$ cat src/rtl/hack_pkg.sv
// Shared definitions for the Hack memory sequencer: FSM states, address-space
// select bit and the instruction fields the sequencer inspects.
package hack_pkg;

  typedef enum logic [2:0] {
    S_IFETCH = 3'd0,
    S_IWAIT  = 3'd1,
    S_DWAIT  = 3'd2,
    S_EXEC   = 3'd3,
    S_VWAIT  = 3'd4
  } state_t;

  localparam int INST_SPACE_BIT = 15;
  localparam int INST_C_BIT     = 15;
  localparam int INST_A_BIT     = 12;
  localparam int INST_DST_M_BIT = 3;

  // A C-instruction with a=1 takes its ALU operand from M, so it needs the data read.
  function automatic logic uses_m(input logic [15:0] inst);
    return inst[INST_C_BIT] & inst[INST_A_BIT];
  endfunction

endpackage

$ cat src/rtl/hack_mem_sequencer_if.sv
// Bus bundle between the sequencer (master) and the CPU core, video scanner
// and RAM macro around it (slave).
interface hack_mem_sequencer_if #(
  parameter int ADDR_W = 16,
  parameter int DATA_W = 16
);
  logic [ADDR_W-2:0] cpu_inst_addr;
  logic [ADDR_W-2:0] cpu_data_addr;
  logic [DATA_W-1:0] cpu_wdata;
  logic              cpu_we;
  logic              cpu_ce;
  logic [DATA_W-1:0] cpu_inst;
  logic [DATA_W-1:0] cpu_rdata;

  logic              vid_req;
  logic [ADDR_W-2:0] vid_addr;
  logic              vid_gnt;
  logic              vid_rvalid;
  logic [DATA_W-1:0] vid_rdata;

  logic              mem_en;
  logic              mem_we;
  logic [ADDR_W-1:0] mem_addr;
  logic [DATA_W-1:0] mem_wdata;
  logic [DATA_W-1:0] mem_rdata;

  modport master (
    input  cpu_inst_addr, cpu_data_addr, cpu_wdata, cpu_we,
    output cpu_ce, cpu_inst, cpu_rdata,
    input  vid_req, vid_addr,
    output vid_gnt, vid_rvalid, vid_rdata,
    output mem_en, mem_we, mem_addr, mem_wdata,
    input  mem_rdata
  );

  modport slave (
    output cpu_inst_addr, cpu_data_addr, cpu_wdata, cpu_we,
    input  cpu_ce, cpu_inst, cpu_rdata,
    output vid_req, vid_addr,
    input  vid_gnt, vid_rvalid, vid_rdata,
    input  mem_en, mem_we, mem_addr, mem_wdata,
    output mem_rdata
  );

endinterface

$ cat src/rtl/hack_mem_sequencer.sv
// Time-shares one single-port RAM between Hack CPU fetch/read/write and video scan-out.
// Build option HACK_SKIP_DREAD_EN: skip the data read for instructions that do not use M.
module hack_mem_sequencer
  import hack_pkg::*;
#(
  parameter int ADDR_W = 16,
  parameter int DATA_W = 16
) (
  input  logic                 clk,
  input  logic                 nrst,
  hack_mem_sequencer_if.master bus
);

  state_t            state;
  state_t            state_nx;
  logic              vid_served;
  logic              vid_served_nx;
  logic [DATA_W-1:0] inst_q;
  logic [DATA_W-1:0] rdata_q;

  logic              inst_ld;
  logic              rdata_ld;
  logic              en_c;
  logic              we_c;
  logic              ce_c;
  logic              gnt_c;
  logic              rvalid_c;
  logic [ADDR_W-1:0] addr_c;

  always_comb begin
    state_nx      = state;
    vid_served_nx = vid_served;
    inst_ld       = 1'b0;
    rdata_ld      = 1'b0;
    en_c          = 1'b0;
    we_c          = 1'b0;
    ce_c          = 1'b0;
    gnt_c         = 1'b0;
    rvalid_c      = 1'b0;
    addr_c        = '0;
    addr_c[ADDR_W-2:0] = bus.cpu_data_addr;

    case (state)
      S_IFETCH: begin
        en_c = 1'b1;
        // One video slot per instruction, taken ahead of the fetch.
        if (bus.vid_req && !vid_served) begin
          addr_c[ADDR_W-2:0] = bus.vid_addr;
          gnt_c              = 1'b1;
          state_nx           = S_VWAIT;
        end else begin
          addr_c[ADDR_W-2:0]     = bus.cpu_inst_addr;
          addr_c[INST_SPACE_BIT] = 1'b1;
          state_nx               = S_IWAIT;
        end
      end

      S_VWAIT: begin
        rvalid_c      = 1'b1;
        vid_served_nx = 1'b1;
        state_nx      = S_IFETCH;
      end

      S_IWAIT: begin
        inst_ld = 1'b1;
`ifdef HACK_SKIP_DREAD_EN
        if (uses_m(bus.mem_rdata)) begin
          en_c     = 1'b1;
          state_nx = S_DWAIT;
        end else begin
          state_nx = S_EXEC;
        end
`else
        en_c     = 1'b1;
        state_nx = S_DWAIT;
`endif
      end

      S_DWAIT: begin
        rdata_ld = 1'b1;
        state_nx = S_EXEC;
      end

      S_EXEC: begin
        ce_c          = 1'b1;
        en_c          = bus.cpu_we;
        we_c          = bus.cpu_we;
        vid_served_nx = 1'b0;
        state_nx      = S_IFETCH;
      end

      default: state_nx = S_IFETCH;
    endcase
  end

  always_ff @(posedge clk) begin
    if (!nrst) begin
      state      <= S_IFETCH;
      vid_served <= 1'b0;
      inst_q     <= '0;
      rdata_q    <= '0;
    end else begin
      state      <= state_nx;
      vid_served <= vid_served_nx;
      if (inst_ld)  inst_q  <= bus.mem_rdata;
      if (rdata_ld) rdata_q <= bus.mem_rdata;
    end
  end

  // Strobes are masked in the reset cycle so an aborted exec never writes.
  assign bus.mem_en     = en_c & nrst;
  assign bus.mem_we     = we_c & nrst;
  assign bus.mem_addr   = addr_c;
  assign bus.mem_wdata  = bus.cpu_wdata;
  assign bus.cpu_ce     = ce_c & nrst;
  assign bus.cpu_inst   = inst_q;
  assign bus.cpu_rdata  = rdata_q;
  assign bus.vid_gnt    = gnt_c & nrst;
  assign bus.vid_rvalid = rvalid_c & nrst;
  assign bus.vid_rdata  = bus.mem_rdata;

endmodule

$ cat src/flat_wrapper.sv
// flat-port wrapper written by rule: the top's interface ports become plain ports
module hack_mem_sequencer_flat import hack_pkg::*;
#(
  parameter int ADDR_W = 16,
  parameter int DATA_W = 16
)
  (clk, nrst, bus_cpu_inst_addr, bus_cpu_data_addr, bus_cpu_wdata, bus_cpu_we, bus_cpu_ce, bus_cpu_inst, bus_cpu_rdata, bus_vid_req, bus_vid_addr, bus_vid_gnt, bus_vid_rvalid, bus_vid_rdata, bus_mem_en, bus_mem_we, bus_mem_addr, bus_mem_wdata, bus_mem_rdata);
  hack_mem_sequencer_if #(.ADDR_W(ADDR_W), .DATA_W(DATA_W)) bus_i ();
  input  logic clk;
  input  logic nrst;
  input wire logic [$bits(bus_i.cpu_inst_addr)-1:0] bus_cpu_inst_addr;
  input wire logic [$bits(bus_i.cpu_data_addr)-1:0] bus_cpu_data_addr;
  input wire logic [$bits(bus_i.cpu_wdata)-1:0] bus_cpu_wdata;
  input wire logic [$bits(bus_i.cpu_we)-1:0] bus_cpu_we;
  output wire logic [$bits(bus_i.cpu_ce)-1:0] bus_cpu_ce;
  output wire logic [$bits(bus_i.cpu_inst)-1:0] bus_cpu_inst;
  output wire logic [$bits(bus_i.cpu_rdata)-1:0] bus_cpu_rdata;
  input wire logic [$bits(bus_i.vid_req)-1:0] bus_vid_req;
  input wire logic [$bits(bus_i.vid_addr)-1:0] bus_vid_addr;
  output wire logic [$bits(bus_i.vid_gnt)-1:0] bus_vid_gnt;
  output wire logic [$bits(bus_i.vid_rvalid)-1:0] bus_vid_rvalid;
  output wire logic [$bits(bus_i.vid_rdata)-1:0] bus_vid_rdata;
  output wire logic [$bits(bus_i.mem_en)-1:0] bus_mem_en;
  output wire logic [$bits(bus_i.mem_we)-1:0] bus_mem_we;
  output wire logic [$bits(bus_i.mem_addr)-1:0] bus_mem_addr;
  output wire logic [$bits(bus_i.mem_wdata)-1:0] bus_mem_wdata;
  input wire logic [$bits(bus_i.mem_rdata)-1:0] bus_mem_rdata;
  assign bus_i.cpu_inst_addr = bus_cpu_inst_addr;
  assign bus_i.cpu_data_addr = bus_cpu_data_addr;
  assign bus_i.cpu_wdata = bus_cpu_wdata;
  assign bus_i.cpu_we = bus_cpu_we;
  assign bus_cpu_ce = bus_i.cpu_ce;
  assign bus_cpu_inst = bus_i.cpu_inst;
  assign bus_cpu_rdata = bus_i.cpu_rdata;
  assign bus_i.vid_req = bus_vid_req;
  assign bus_i.vid_addr = bus_vid_addr;
  assign bus_vid_gnt = bus_i.vid_gnt;
  assign bus_vid_rvalid = bus_i.vid_rvalid;
  assign bus_vid_rdata = bus_i.vid_rdata;
  assign bus_mem_en = bus_i.mem_en;
  assign bus_mem_we = bus_i.mem_we;
  assign bus_mem_addr = bus_i.mem_addr;
  assign bus_mem_wdata = bus_i.mem_wdata;
  assign bus_i.mem_rdata = bus_mem_rdata;
  hack_mem_sequencer #(.ADDR_W(ADDR_W), .DATA_W(DATA_W)) u_core (.clk(clk), .nrst(nrst), .bus(bus_i));
endmodule
$ cat config.mk
export PLATFORM = ihp-sg13g2
export DESIGN_NAME = hack_mem_sequencer_flat
export DESIGN_NICKNAME = d
export VERILOG_FILES = /design/src/rtl/hack_pkg.sv /design/src/rtl/hack_mem_sequencer_if.sv /design/src/rtl/hack_mem_sequencer.sv /design/src/flat_wrapper.sv
export SDC_FILE = /design/constraint.sdc
export NUM_CORES = 1
export LEC_CHECK = 0
export BUFFER_PORTS_ARGS = -buffer_cell sg13g2_buf_4
export CORE_MARGIN = 20
export CORE_UTILIZATION = 39
export DETAILED_ROUTE_END_ITERATION = 10
export PLACE_DENSITY = 0.87
export SLEW_MARGIN = 30
export SYNTH_ARGS = -nofsm -noshare
export SYNTH_HDL_FRONTEND = slang
export SYNTH_SLANG_ARGS = --single-unit
$ cat constraint.sdc
create_clock -name clk -period 0.85 [get_ports clk]
set_input_delay 0.0425 -clock clk [delete_from_list [all_inputs] [get_ports clk]]
set_output_delay 0.0425 -clock clk [all_outputs]
set_load 0.01 [all_outputs]
=== Word level (Yosys, flattened, before mapping) ===
Cells that the tools add are included.

* Register bits after elaboration: 36
* Input bits: 81
* Output and inout bits: 85
* Word-level logic and storage cells: 32

* Equality and inequality tests: 4
* Muxes and demuxes: 14
* Bitwise operators: 5
* Reductions and logical operators: 5

{| class="wikitable"
|+ Operators with widths
! cell !! count
|-
| two-way mux 16 bit || 1
|-
| two-way mux 15 bit || 1
|-
| case mux 3 bit (3 select lines) || 1
|-
| two-way mux 1 bit || 8
|-
| equality test 3 x 2 -> 1 bit (second input constant) || 2
|-
| AND 1 bit || 5
|-
| case mux 1 bit (2 select lines) || 2
|-
| equality test 3 x 1 -> 1 bit (second input constant) || 1
|-
| equality test 3 bit (second input constant) || 1
|-
| logical NOT 3 bit || 1
|-
| two-way mux 3 bit || 1
|-
| nonzero test 2 bit || 1
|-
| OR reduction 2 bit || 1
|-
| logical AND 1 bit || 1
|-
| logical NOT 1 bit || 1
|}

=== Longest topological paths before layout ===
Gate-level depths: netlist of run 1.

* Word-level depth: 5
* Gate-level depth with buffers: 5
* Depth with buffers taken out: 3

=== Least setup slack after synthesis of run 1 ===
OpenSTA, ideal clock, no wires.

* Kind: reg2reg
* Start point: register u_core.state[2]
* End point: register u_core.state[2]
* Setup time: 0.118 ns
* Arrival time: 0.819 ns
* Required time: 0.732 ns
* Slack: -0.087 ns
* Stages on the path, launching flop included: 6
* Buffers on the path: 2
* Period minus slack after synthesis: 0.937 ns
* Cell sequence: dfrbpq_1 > or2_1 > buf_4 > nor2_2 > buf_8 > and3_1

* Word-level cells in the longest chain between the ends: 2
* Elaborated cells on any way between the ends: 4
* Those cells by class: eq/ne (2); mux (1); reduce/logical (1)

{| class="wikitable"
|+ RTL lines
! item !! RTL line !! RTL
|-
| start, declared || hack_mem_sequencer.sv:14 || <nowiki>state_t state;</nowiki>
|-
| start signal, assigned || hack_mem_sequencer.sv:103 || <nowiki>state <= state_nx;</nowiki>
|-
| equality test 3 x 2 -> 1 bit (tied with other cells) || hack_mem_sequencer.sv:43 || <nowiki>case (state)</nowiki>
|-
| case mux 3 bit (3 select lines) * || hack_mem_sequencer.sv:43 ||
|}

Every way passes the cells marked *; elsewhere a longest branch is shown, timed or not.
A chain may end at the register's enable or synchronous reset.

=== Worst setup path in the final report of run 1 ===
* Start point: register u_core.state[0]
* End point: output port bus_mem_addr[3]

* Word-level cells in the longest chain between the ends: 2

{| class="wikitable"
|+ RTL lines
! item !! RTL line !! RTL
|-
| logical NOT 3 bit || hack_mem_sequencer.sv:43 ||
|-
| two-way mux 16 bit || hack_mem_sequencer.sv:43 ||
|-
| end, declared || flat_wrapper.sv:25 || <nowiki>output wire logic [$bits(bus_i.mem_addr)-1:0] bus_mem_addr;</nowiki>
|}

No other way between the ends.

==> flow_summary.yaml, run 1 <==
hold_path:
  hp-class: "in2reg"
  hold_end: "u_core.bus.cpu_inst[5]"
  hold_start: "bus_mem_rdata[5]"
  whs_path_depth: 3
sta:
  fmax_mhz: 926.5
  fin_crit_sh_pct: 127.0
  worst_pin_slew_ps: 168.1
  drv_fanout: 0
  period_minus_slack_ps: 1079
  layout_setup_ws_ps: -229.3
  rsz0062_at_grt: "yes"
  max_slew_margin_pct: 93.30
  final_max_slew_viol_count: 0
  setup-violations-final: 54
  fin_worst_skew_ps: 6.470
  finalHoldViolations: 0
layout:
  syn_to_final_growth_pct: 71.57
  drive_above_1_share_pct: 43.98
  diodes: 0
  multi_input_area_um2: 1713
  ff_latch_area_um2: 1769
  utilization_pct: 70.89
  fillCellCount: 424
  nets: 508
global_routing:
  grt_max_degree: 9
  grt_busiest_layer: "Metal2"
  grt_use_metal4_pct: 0.09590
  use_metal3_pct: 12.86
  grt_pass1_vias: 2417
  grt_use_metal2_pct: 20.12
  grt_use_total_pct: 8.046
  grt_pass1_wl_um: 17180
  antenna_found_initial: 0
  grt_overflow: 0
clocking:
  cts_buffers: 9
  insertion_delay_ps: 230
  cts_sinks: 36
  clk_pin_slew_ps: 40
  tritoncts: "built"
  cts_root_buffer: "buf_4"
  htreeDepth: 3
  clockBufferDepth: 2
setup_path:
  cp_num_cells: 5
  rr_endpoint: "u_core.bus.cpu_rdata[12]"
  worstSetupPathType: "reg2out"
  slowest_delay_ps: 190
  arrival_ps: 1040
  endpoint_kind: "output pin"
  critPathRequiredTime_ps: 810
  crit_family: "simple AND/OR/NAND/NOR gates"
  ff2ff_path_depth: 5
  crit_chain: "or2_1 -> nor2_2 -> buf_8 -> mux2_1 -> buf_4"
  critPathLaunchType: "flop"
  ff2ff_setup_slack_ps: -110
  r2r_start: "u_core.state[0]"
  path_buf_inv: 2
  crit_fanout: 8
  crit_slowest_cell: "dfrbpq_2"
pwr:
  vdd.ir_drop.worst_uv: 8844
  power_density_nw_per_um2: 731.9
  p_leak_nw: 237.1
synth:
  syn_avg_cell_area_um2: 15.95
  synth_xor_area_share_pct: 0
  yosysSeqAreaShare_pct: 45.68
  synth_warnings: 1
  synth_compound_area_share_pct: 15.98
  synthesis.area_um2: 3861
  synth_comb_area_leader: "compound AO/OA/AOI/OAI gates"
  synth-simple-area-share_pct: 12.50
  ys_types: 22
  synth_mux_area_share_pct: 14.57
  ys_ff_latch: 36
  synthCells: 242
floorplan:
  die_w_um: 139.5
  fp-row-count: 25
  dieHeight_um: 139.5
  core_area_um2: 9344
  ios: 166
  tapCellCount: 0
  die_area_um2: 19460
  start_util_pct: 41.32
routing:
  num_vias: 2410
  drc: 0
  wirelength_um: 12130
  ant_nets: 0
  initialDrtViolationCount: 103
  via_per_inst: 5.579
  wl_per_cell_um: 28.07
  dr.pass1.iters: 4
run_status:
  violations: "setup timing"
  outcome: "finished, violations left"
placed_design:
  pre_cts_slack_ps: -61.55
  io_buffers: 133
  place.gp.congestion: 0.6150
  hpwl_um: 9971
job:
  cap_violations: 0
## worst max-delay path by stage
stage | start | to | slack [ps]
after floorplan | u_core.state[2] | u_core.state[2] | -70
after global placement | u_core.state[0] | u_core.bus.cpu_inst[5] | -5
after detailed placement | u_core.state[2] | u_core.bus.cpu_rdata[12] | -60
after CTS | u_core.state[2] | bus_mem_addr[3] | -210
after global routing | u_core.state[0] | bus_mem_addr[5] | -300
final | u_core.state[0] | bus_mem_addr[3] | -230
## per-stage QoR
| step | cells | setup TNS [ps] | cell area, µm² | power, W | hold slack, ps |
|---|---|---|---|---|---|
| after global placement | 401 | -8.602 | 6051 | 0.003816 | 85.04 |
| after CTS | 430 | -5687 | 6470 | 0.004783 | 1.455 |
| after global routing | 432 | -9042 | 6624 | 0.005020 | 2.039 |
| after detailed placement | 401 | -575.7 | 6051 | 0.003843 | 85.04 |
| after floorplan | 277 | -626.4 | 4130 | 0.003153 | 124.2 |
| final | 432 | -6224 | 6624 | 0.004848 | 10.57 |
## tightest hold or removal path, delay by kind of cell
| kind | cells | cell delay [ps] |
|---|---|---|
| compound gates | 1 | 50 |
| buf+inv | 1 | 60 |
| simple gates | 1 | 40 |
## synthesized netlist by cell type
master	instances	area, µm²
dfrbpq_1	36	1764
nand2b_1	2	18.14
inv_1	3	16.33
nand3_1	16	145.2
buf_4	1	14.52
a21oi_1	35	317.5
buf_1	49	355.6
and2_1	1	9.072
nor2_1	3	21.77
o21ai_1	33	299.4
tiehi	1	7.258
nor4_1	1	10.89
buf_2	2	18.14
mux2_1	31	562.5
nand2_1	4	29.03
or2_1	1	9.072
nor3_1	1	9.072
buf_8	1	23.59
and3_1	2	25.40
nand4_1	16	174.2
nor2_2	2	21.77
nor2b_1	1	9.072
## area by class of cell
class	count	area share [%]
inverters	3	0.3013
flip-flops and latches	36	26.71
clock inverters	4	0.3287
repair buffers	192	40.56
clock buffers	12	2.301
tie cells	36	3.944
multi-input cells	149	25.86
## layer usage
| layer | wire (µm) | vias to the layer above |
|---|---|---|
| Metal5 | 0 | - |
| Metal4 | 201 | 0 |
| Metal3 | 5616 | 55 |
| Metal2 | 6308 | 1146 |
| Metal1 | - | 1209 |
## flip-flops by register name, indices dropped and copies added (netlist names)
name                  flops
u_core.bus.cpu_inst      16
u_core.bus.cpu_rdata     16
u_core.state              3
u_core.vid_served         1
## where the power goes
| part | switching [W] | internal (W) | total (W) |
|---|---|---|---|
| sequential | 0.0000481 | 0.00244 | 0.00249 |
| clock | 0.000415 | 0.000441 | 0.000857 |
| combinational | 0.000629 | 0.000872 | 0.00150 |
## cells by family after synthesis
kind of cell / after synthesis
AOI/OAI and AO/OA: 68
buffers and inverters: 56
and+or+nand+nor: 50
DFF: 36
muxes: 31
other: 1
## layout by cell type (no fill, tap or decap)
cell type / n
dlygate4sd3_1: 8
a21oi_1: 33
buf_8: 14
nor3_2: 1
buf_1: 22
nor2_1: 2
nor4_2: 1
nand4_1: 16
tiehi: 36
and3_1: 2
nand2_2: 1
inv_1: 5
nand3_1: 16
buf_4: 141
nand2_1: 3
nor2b_2: 1
or2_1: 1
nand2b_2: 2
buf_2: 19
nor2_2: 3
a21oi_2: 2
dfrbpq_2: 3
o21ai_1: 33
inv_2: 2
dfrbpq_1: 33
mux2_1: 31
and2_1: 1
## what timing repair did
item,4_1_cts,5_1_grt
setup buffers,9,2
hold buffers,5,3
pin swaps,8,12
resized for setup,21,18
setup endpoints to repair,50,56
hold endpoints to repair,6,3
Note: power is estimated with default switching activity, not from simulation.
==> inputs of run 2 (changes only) <==
--- a/config.mk
+++ b/config.mk
@@ -11,2 +11,3 @@
 export DETAILED_ROUTE_END_ITERATION = 10
+export GPL_TIMING_DRIVEN = 0
 export PLACE_DENSITY = 0.87
--- a/constraint.sdc
+++ b/constraint.sdc
@@ -3,2 +3,2 @@
 set_output_delay 0.0425 -clock clk [all_outputs]
-set_load 0.01 [all_outputs]
+set_load 0.1 [all_outputs]
==> run 2 against run 1 <==
Net effect:
- the run still ends with setup timing unresolved
- sequential share of layout area decreased by 5.6 points
- fmax down 18%
- sequential power about the same
- clock skew up 6.3 ps
- setup slack worse by 230 ps
- via count up 35%
- count of clock-buffer cells in the layout is 1 lower
- wire length up 68%
- hold slack better by 9.2 ps
==> flow_summary.yaml, run 2 (same netlist as run 1, synthesis figures left out) <==
global_routing:
  grt_overflow: 0
  grt_pass1_wl_um: 25510
  grt_use_total_pct: 12.47
  grt_pass1_vias: 2836
  antenna_found_initial: 0
  grt_max_degree: 9
sta:
  setup-violations-final: 57
  layout_setup_ws_ps: -461.3
  period_minus_slack_ps: 1311
  finalHoldViolations: 0
  fin_worst_skew_ps: 12.82
  fin_crit_sh_pct: 154.3
  fmax_mhz: 762.6
  rsz0062_at_grt: "yes"
  final_max_slew_viol_count: 0
  max_slew_margin_pct: 89.68
  worst_pin_slew_ps: 258.7
  drv_fanout: 0
clocking:
  clk_pin_slew_ps: 50
  cts_sinks: 36
  cts_root_buffer: "buf_4"
  htreeDepth: 3
  cts_buffers: 9
  insertion_delay_ps: 240
  tritoncts: "built"
  clockBufferDepth: 2
layout:
  fin_area_um2: 8381
  nets: 580
  diodes: 0
  layout_commonest_cell: "buf_4"
  drive_above_1_share_pct: 51.09
  syn_to_final_growth_pct: 117.1
  mostFrequentLayoutCells: "buf_4, buf_1, buf_8, tiehi, o21ai_1"
  final_cells: 503
routing:
  drc: 0
  dr_wl_metal4_um: 2040
  wirelength_um: 20340
  via_per_inst: 6.461
  wl_per_cell_um: 40.44
  initialDrtViolationCount: 351
  dr.pass1.iters: 5
  wl_metal2_um: 10120
  ant_nets: 0
  dr_wl_metal3_um: 8143
  num_vias: 3250
floorplan:
  start_util_pct: 41.32
  core_area_um2: 9344
  die_area_um2: 19460
  dieHeight_um: 139.5
  tapCellCount: 0
  die_w_um: 139.5
  ios: 166
  fp-row-count: 25
setup_path:
  path_buf_inv: 4
  rr_endpoint: "u_core.bus.cpu_rdata[10]"
  arrival_ps: 1270
  r2r_start: "u_core.state[2]"
  critPathLaunchType: "flop"
  crit_family: "buffers and inverters"
  critPathRequiredTime_ps: 810
  endpoint_kind: "output pin"
  crit_chain: "nor2b_1 -> buf_2 -> buf_8 -> buf_4 -> mux2_1 -> mux2_2 -> buf_8"
  ff2ff_path_depth: 9
  ff2ff_setup_slack_ps: -320
  crit_fanout: 7
  slowest_delay_ps: 220
  crit_slowest_cell: "mux2_1"
  cpMostUsedCell: "buf_8"
  worstSetupPathType: "reg2out"
pwr:
  vdd.ir_drop.worst_uv: 15450
  power_density_nw_per_um2: 835.1
  p_leak_nw: 190.8
  finalPower_w: 0.006999
placed_design:
  hpwl_um: 11360
  placed_area_um2: 6581
  io_buffers: 149
  post-place-cells: 446
  place.gp.congestion: 0.6150
run_status:
  outcome: "finished, violations left"
  violations: "setup timing"
hold_path:
  hold_end: "u_core.bus.cpu_rdata[8]"
  hold_start: "bus_mem_rdata[8]"
  whs_path_depth: 3
  hp-class: "in2reg"
job:
  cap_violations: 0
## run 2: cell count changes in the layout (fill, tap and decap cells not counted), sizes merged
cell	before	now
buf	196	266
dlygate4sd3	8	9
## run 2: timing repair
action	in CTS	in global routing
hold buffers	6	3
pin swaps	34	38
gates resized for setup	111	53
hold endpoints to repair	7	3
setup buffers	26	14
setup endpoints to repair	56	57
## run 2: routing by layer
layer	part of all wire, %	GRT usage [%]	up-vias
Metal5	0.17	0	-
Metal4	10	1.175	6
Metal3	40	17.01	295
Metal2	50	34.02	1601
Metal1	-	-	1348
## run 2: area by class of cell
type                            count  area [µm²]
Timing Repair Buffer              213        3716
Multi-Input combinational cell    149        1782
Sequential cell                    36        1771
Fill cell                         214       963.4
Buffer                             51       642.3
Tie cell                           36       261.3
Clock buffer                       11       145.2
Inverter                            3       41.73
Clock inverter                      4       21.77
## run 2: worst max-delay path by stage
| stage | start | endpoint | slack, ps | cells past startpoint |
|---|---|---|---|---|
| 2_1_floorplan | u_core.state[0] | bus_mem_we | -230 | 4 |
| 3_3_place_gp | u_core.state[2] | bus_mem_addr[14] | -310 | 6 |
| 3_5_place_dp | u_core.vid_served | bus_mem_addr[14] | -630 | 8 |
| 4_1_cts | u_core.vid_served | bus_mem_addr[14] | -380 | 8 |
| 5_1_grt | u_core.vid_served | bus_mem_addr[8] | -500 | 7 |
| 6_report | u_core.vid_served | bus_mem_addr[8] | -460 | 7 |
## run 2: stage by stage
stage | setup TNS, ps | setup WS [ps] | hold slack, ps | util (%)
after detailed placement | -15130 | -628.5 | 213.1 | 70.43
after global placement | -6049 | -314.1 | 208.2 | 68.87
after floorplan | -3426 | -228.3 | 124.2 | -
final | -14300 | -461.3 | 19.72 | 89.69
after global routing | -16210 | -504.7 | 5.446 | 89.69
after CTS | -8781 | -376.8 | 3.537 | 84.14
## run 2: power breakdown
part / internal [W] / switching, W
Combinational: 0.00160 / 0.00200
Sequential: 0.00244 / 0.0000584
Clock: 0.000429 / 0.000472
Total: 0.00447 / 0.00253
## run 2: worst reg2reg max path: cells and delay by family (launching register included)
family,cells,stage delay [ps]
and+or+nand+nor,2,220
AOI/OAI and AO/OA,1,120
buffers and inverters,6,520
DFF,1,190
==> inputs of run 3 (changes only) <==
Settings changed: ABC_AREA from default to 1, GPL_TIMING_DRIVEN 0 to default, PLACE_DENSITY 0.87 to 0.89.
==> run 3 against run 2 <==
Net effect:
- the run still ends with setup timing unresolved
- critical path depth is the same
- clock skew decreased by 7.8 ps
- via count shrank 31%
- clock power down 12%
- first-iteration DRC count shrank 57%
- synthesized cell count rose by 9.9%
- area after synthesis is 6.1% lower
- count of clock-buffer cells in the layout is 2 lower
- final cell count is 12% lower
- critical endpoint is now bus_mem_addr[11]
- largest power group unchanged
==> flow_summary.yaml, run 3 <==
pwr:
  p_leak_nw: 207.7
  power_density_nw_per_um2: 1481
  vdd.ir_drop.worst_uv: 16090
setup_path:
  crit_chain: "nor2_2 -> nand2_2 -> buf_8 -> buf_8 -> nand2_2 -> nand3_1 -> buf_8"
  arrival_ps: 1080
  endpoint_kind: "output pin"
  crit_slowest_cell: "dfrbpq_2"
  critPathRequiredTime_ps: 810
  worstSetupPathType: "reg2out"
  crit_fanout: 8
  slowest_delay_ps: 200
  cpMostUsedCell: "buf_8"
  critPathLaunchType: "flop"
placed_design:
  placed_area_um2: 5837
  io_buffers: 133
  hpwl_um: 9639
  place.gp.congestion: 0.5239
run_status:
  violations: "setup timing"
  outcome: "finished, violations left"
synth:
  synth_top_area_share_pct: 48.62
  synthesis.area_um2: 3627
  syn_avg_cell_area_um2: 13.64
  synth_largest_area_cell: "dfrbpq_1"
  yosysMostFrequentCell: "nor2_1"
  ys_types: 20
  netlist_top_cells_count: "nor2_1, buf_1, dfrbpq_1"
  synth_area_leaders: "dfrbpq_1, nor2_1, nand3_1"
  synth_warnings: 1
  yosysSeqAreaShare_pct: 48.62
  synth_flop_cell: "dfrbpq_1"
  synthCells: 266
  ys_ff_latch: 36
sta:
  rsz0062_at_grt: "yes"
  fin_crit_sh_pct: 132.1
  max_slew_margin_pct: 93.06
  drv_fanout: 0
  setup-violations-final: 37
  fmax_mhz: 890.6
  finalHoldViolations: 0
  layout_setup_ws_ps: -272.9
  final_max_slew_viol_count: 0
  setup_tns_ps: -5725
  period_minus_slack_ps: 1123
  fin_worst_skew_ps: 5.038
  worst_pin_slew_ps: 174.1
routing:
  initialDrtViolationCount: 150
  wirelength_um: 12020
  drc: 0
  via_per_inst: 5.061
  ant_nets: 0
  dr.pass1.iters: 4
  num_vias: 2252
  wl_per_cell_um: 27.01
clocking:
  clk_pin_slew_ps: 40
  cts_root_buffer: "buf_4"
  clockBufferDepth: 2
  cts_sinks: 36
  tritoncts: "built"
  htreeDepth: 3
  cts_buffers: 9
  insertion_delay_ps: 220
layout:
  fillCellCount: 372
  drive_above_1_share_pct: 46.29
  syn_to_final_growth_pct: 81.49
  layout_commonest_cell: "buf_4"
  nets: 524
  diodes: 0
  utilization_pct: 75.58
  fin_area_um2: 6583
  mostFrequentLayoutCells: "buf_4, nor2_1, tiehi, dfrbpq_1, nand3_1"
floorplan:
  die_w_um: 136.4
  ios: 166
  tapCellCount: 0
  fp-row-count: 24
  start_util_pct: 41.65
  dieHeight_um: 136.4
  die_area_um2: 18610
  core_area_um2: 8709
global_routing:
  grt_pass1_wl_um: 16940
  antenna_found_initial: 0
  grt_max_degree: 9
  grt_pass1_vias: 2284
  grt_overflow: 0
  grt_use_total_pct: 8.557
hold_path:
  hp-class: "in2reg"
job:
  cap_violations: 0
-- run 3: changes by cell type after synthesis, sizes merged, moves of 2 or more --
cell / change
nor3: +19
and3: -2
inv: +3
buf: -9
nor2: +64
mux2: -31
a21oi: -33
nand3: +16
o21ai: -16
nand2: +31
nand4: -16
-- run 3: power breakdown --
| group | total, W | internal (W) | switching, W |
|---|---|---|---|
| clock | 0.000794 | 0.000402 | 0.000392 |
| sequential | 0.00299 | 0.00283 | 0.000154 |
| combinational | 0.00597 | 0.00210 | 0.00388 |
| total | 0.00975 | 0.00533 | 0.00442 |
-- run 3: critical path, delay by kind of cell, from the launching register on --
| kind | cells | cell delay [ps] |
|---|---|---|
| buffers and inverters | 3 | 330 |
| DFF | 1 | 200 |
| and+or+nand+nor | 4 | 330 |
-- run 3: cell type report --
type	count	area, µm²	share of cell area, %
Multi-Input combinational cell	179	1559	23.68
Timing Repair Buffer	175	2785	42.31
Sequential cell	36	1769	26.87
Inverter	6	56.25	0.8545
Clock buffer	9	130.6	1.985
Tie cell	36	261.3	3.969
Clock inverter	4	21.77	0.3308
-- run 3: metal layers --
metal   part of all wire, %  wire length (µm)  vias to the layer above  GRT usage [%]
Metal5                 0.10                12                        -              0
Metal4                  1.9               227                        4         0.1539
Metal3                   44              5266                       57          12.55
Metal2                   54              6514                     1006          22.78
Metal1                    -                 -                     1185              -
-- run 3: cells by family after synthesis --
group	share of synthesized area [%]
other	0.2001
flip-flops	48.62
buffers and inverters	10.81
AND/OR/NAND/NOR	35.62
AO/OA/AOI/OAI	4.752
-- run 3: final timing paths --
kind	start	endpoint	slack, ps	cells after the start
setup / recovery	u_core.state[1]	bus_mem_addr[11]	-270	7
hold / removal	bus_mem_rdata[6]	u_core.bus.cpu_inst[6]	20	3
setup reg to reg	u_core.state[2]	u_core.bus.cpu_rdata[8]	-110	8
hold reg to reg	u_core.bus.cpu_inst[11]	u_core.bus.cpu_inst[11]	310	2
-- run 3: metrics by stage --
stage | power (W) | cells | setup WS [ps] | hold slack [ps]
floorplan | 0.006663 | 301 | -482.2 | 165.5
global placement | 0.008055 | 420 | -4.274 | 85.40
detailed placement | 0.008153 | 420 | -37.63 | 85.40
CTS | 0.009649 | 444 | -255.6 | 6.890
global route | 0.01012 | 445 | -382.8 | 1.621
finish | 0.009751 | 445 | -272.9 | 17.07
-- run 3: timing repair --
action	4_1_cts	5_1_grt
gates resized for setup	51	17
pin swaps	8	16
setup endpoints to repair	45	55
endpoints found under the hold margin	0	1
setup buffers	12	5
hold buffers	0	1
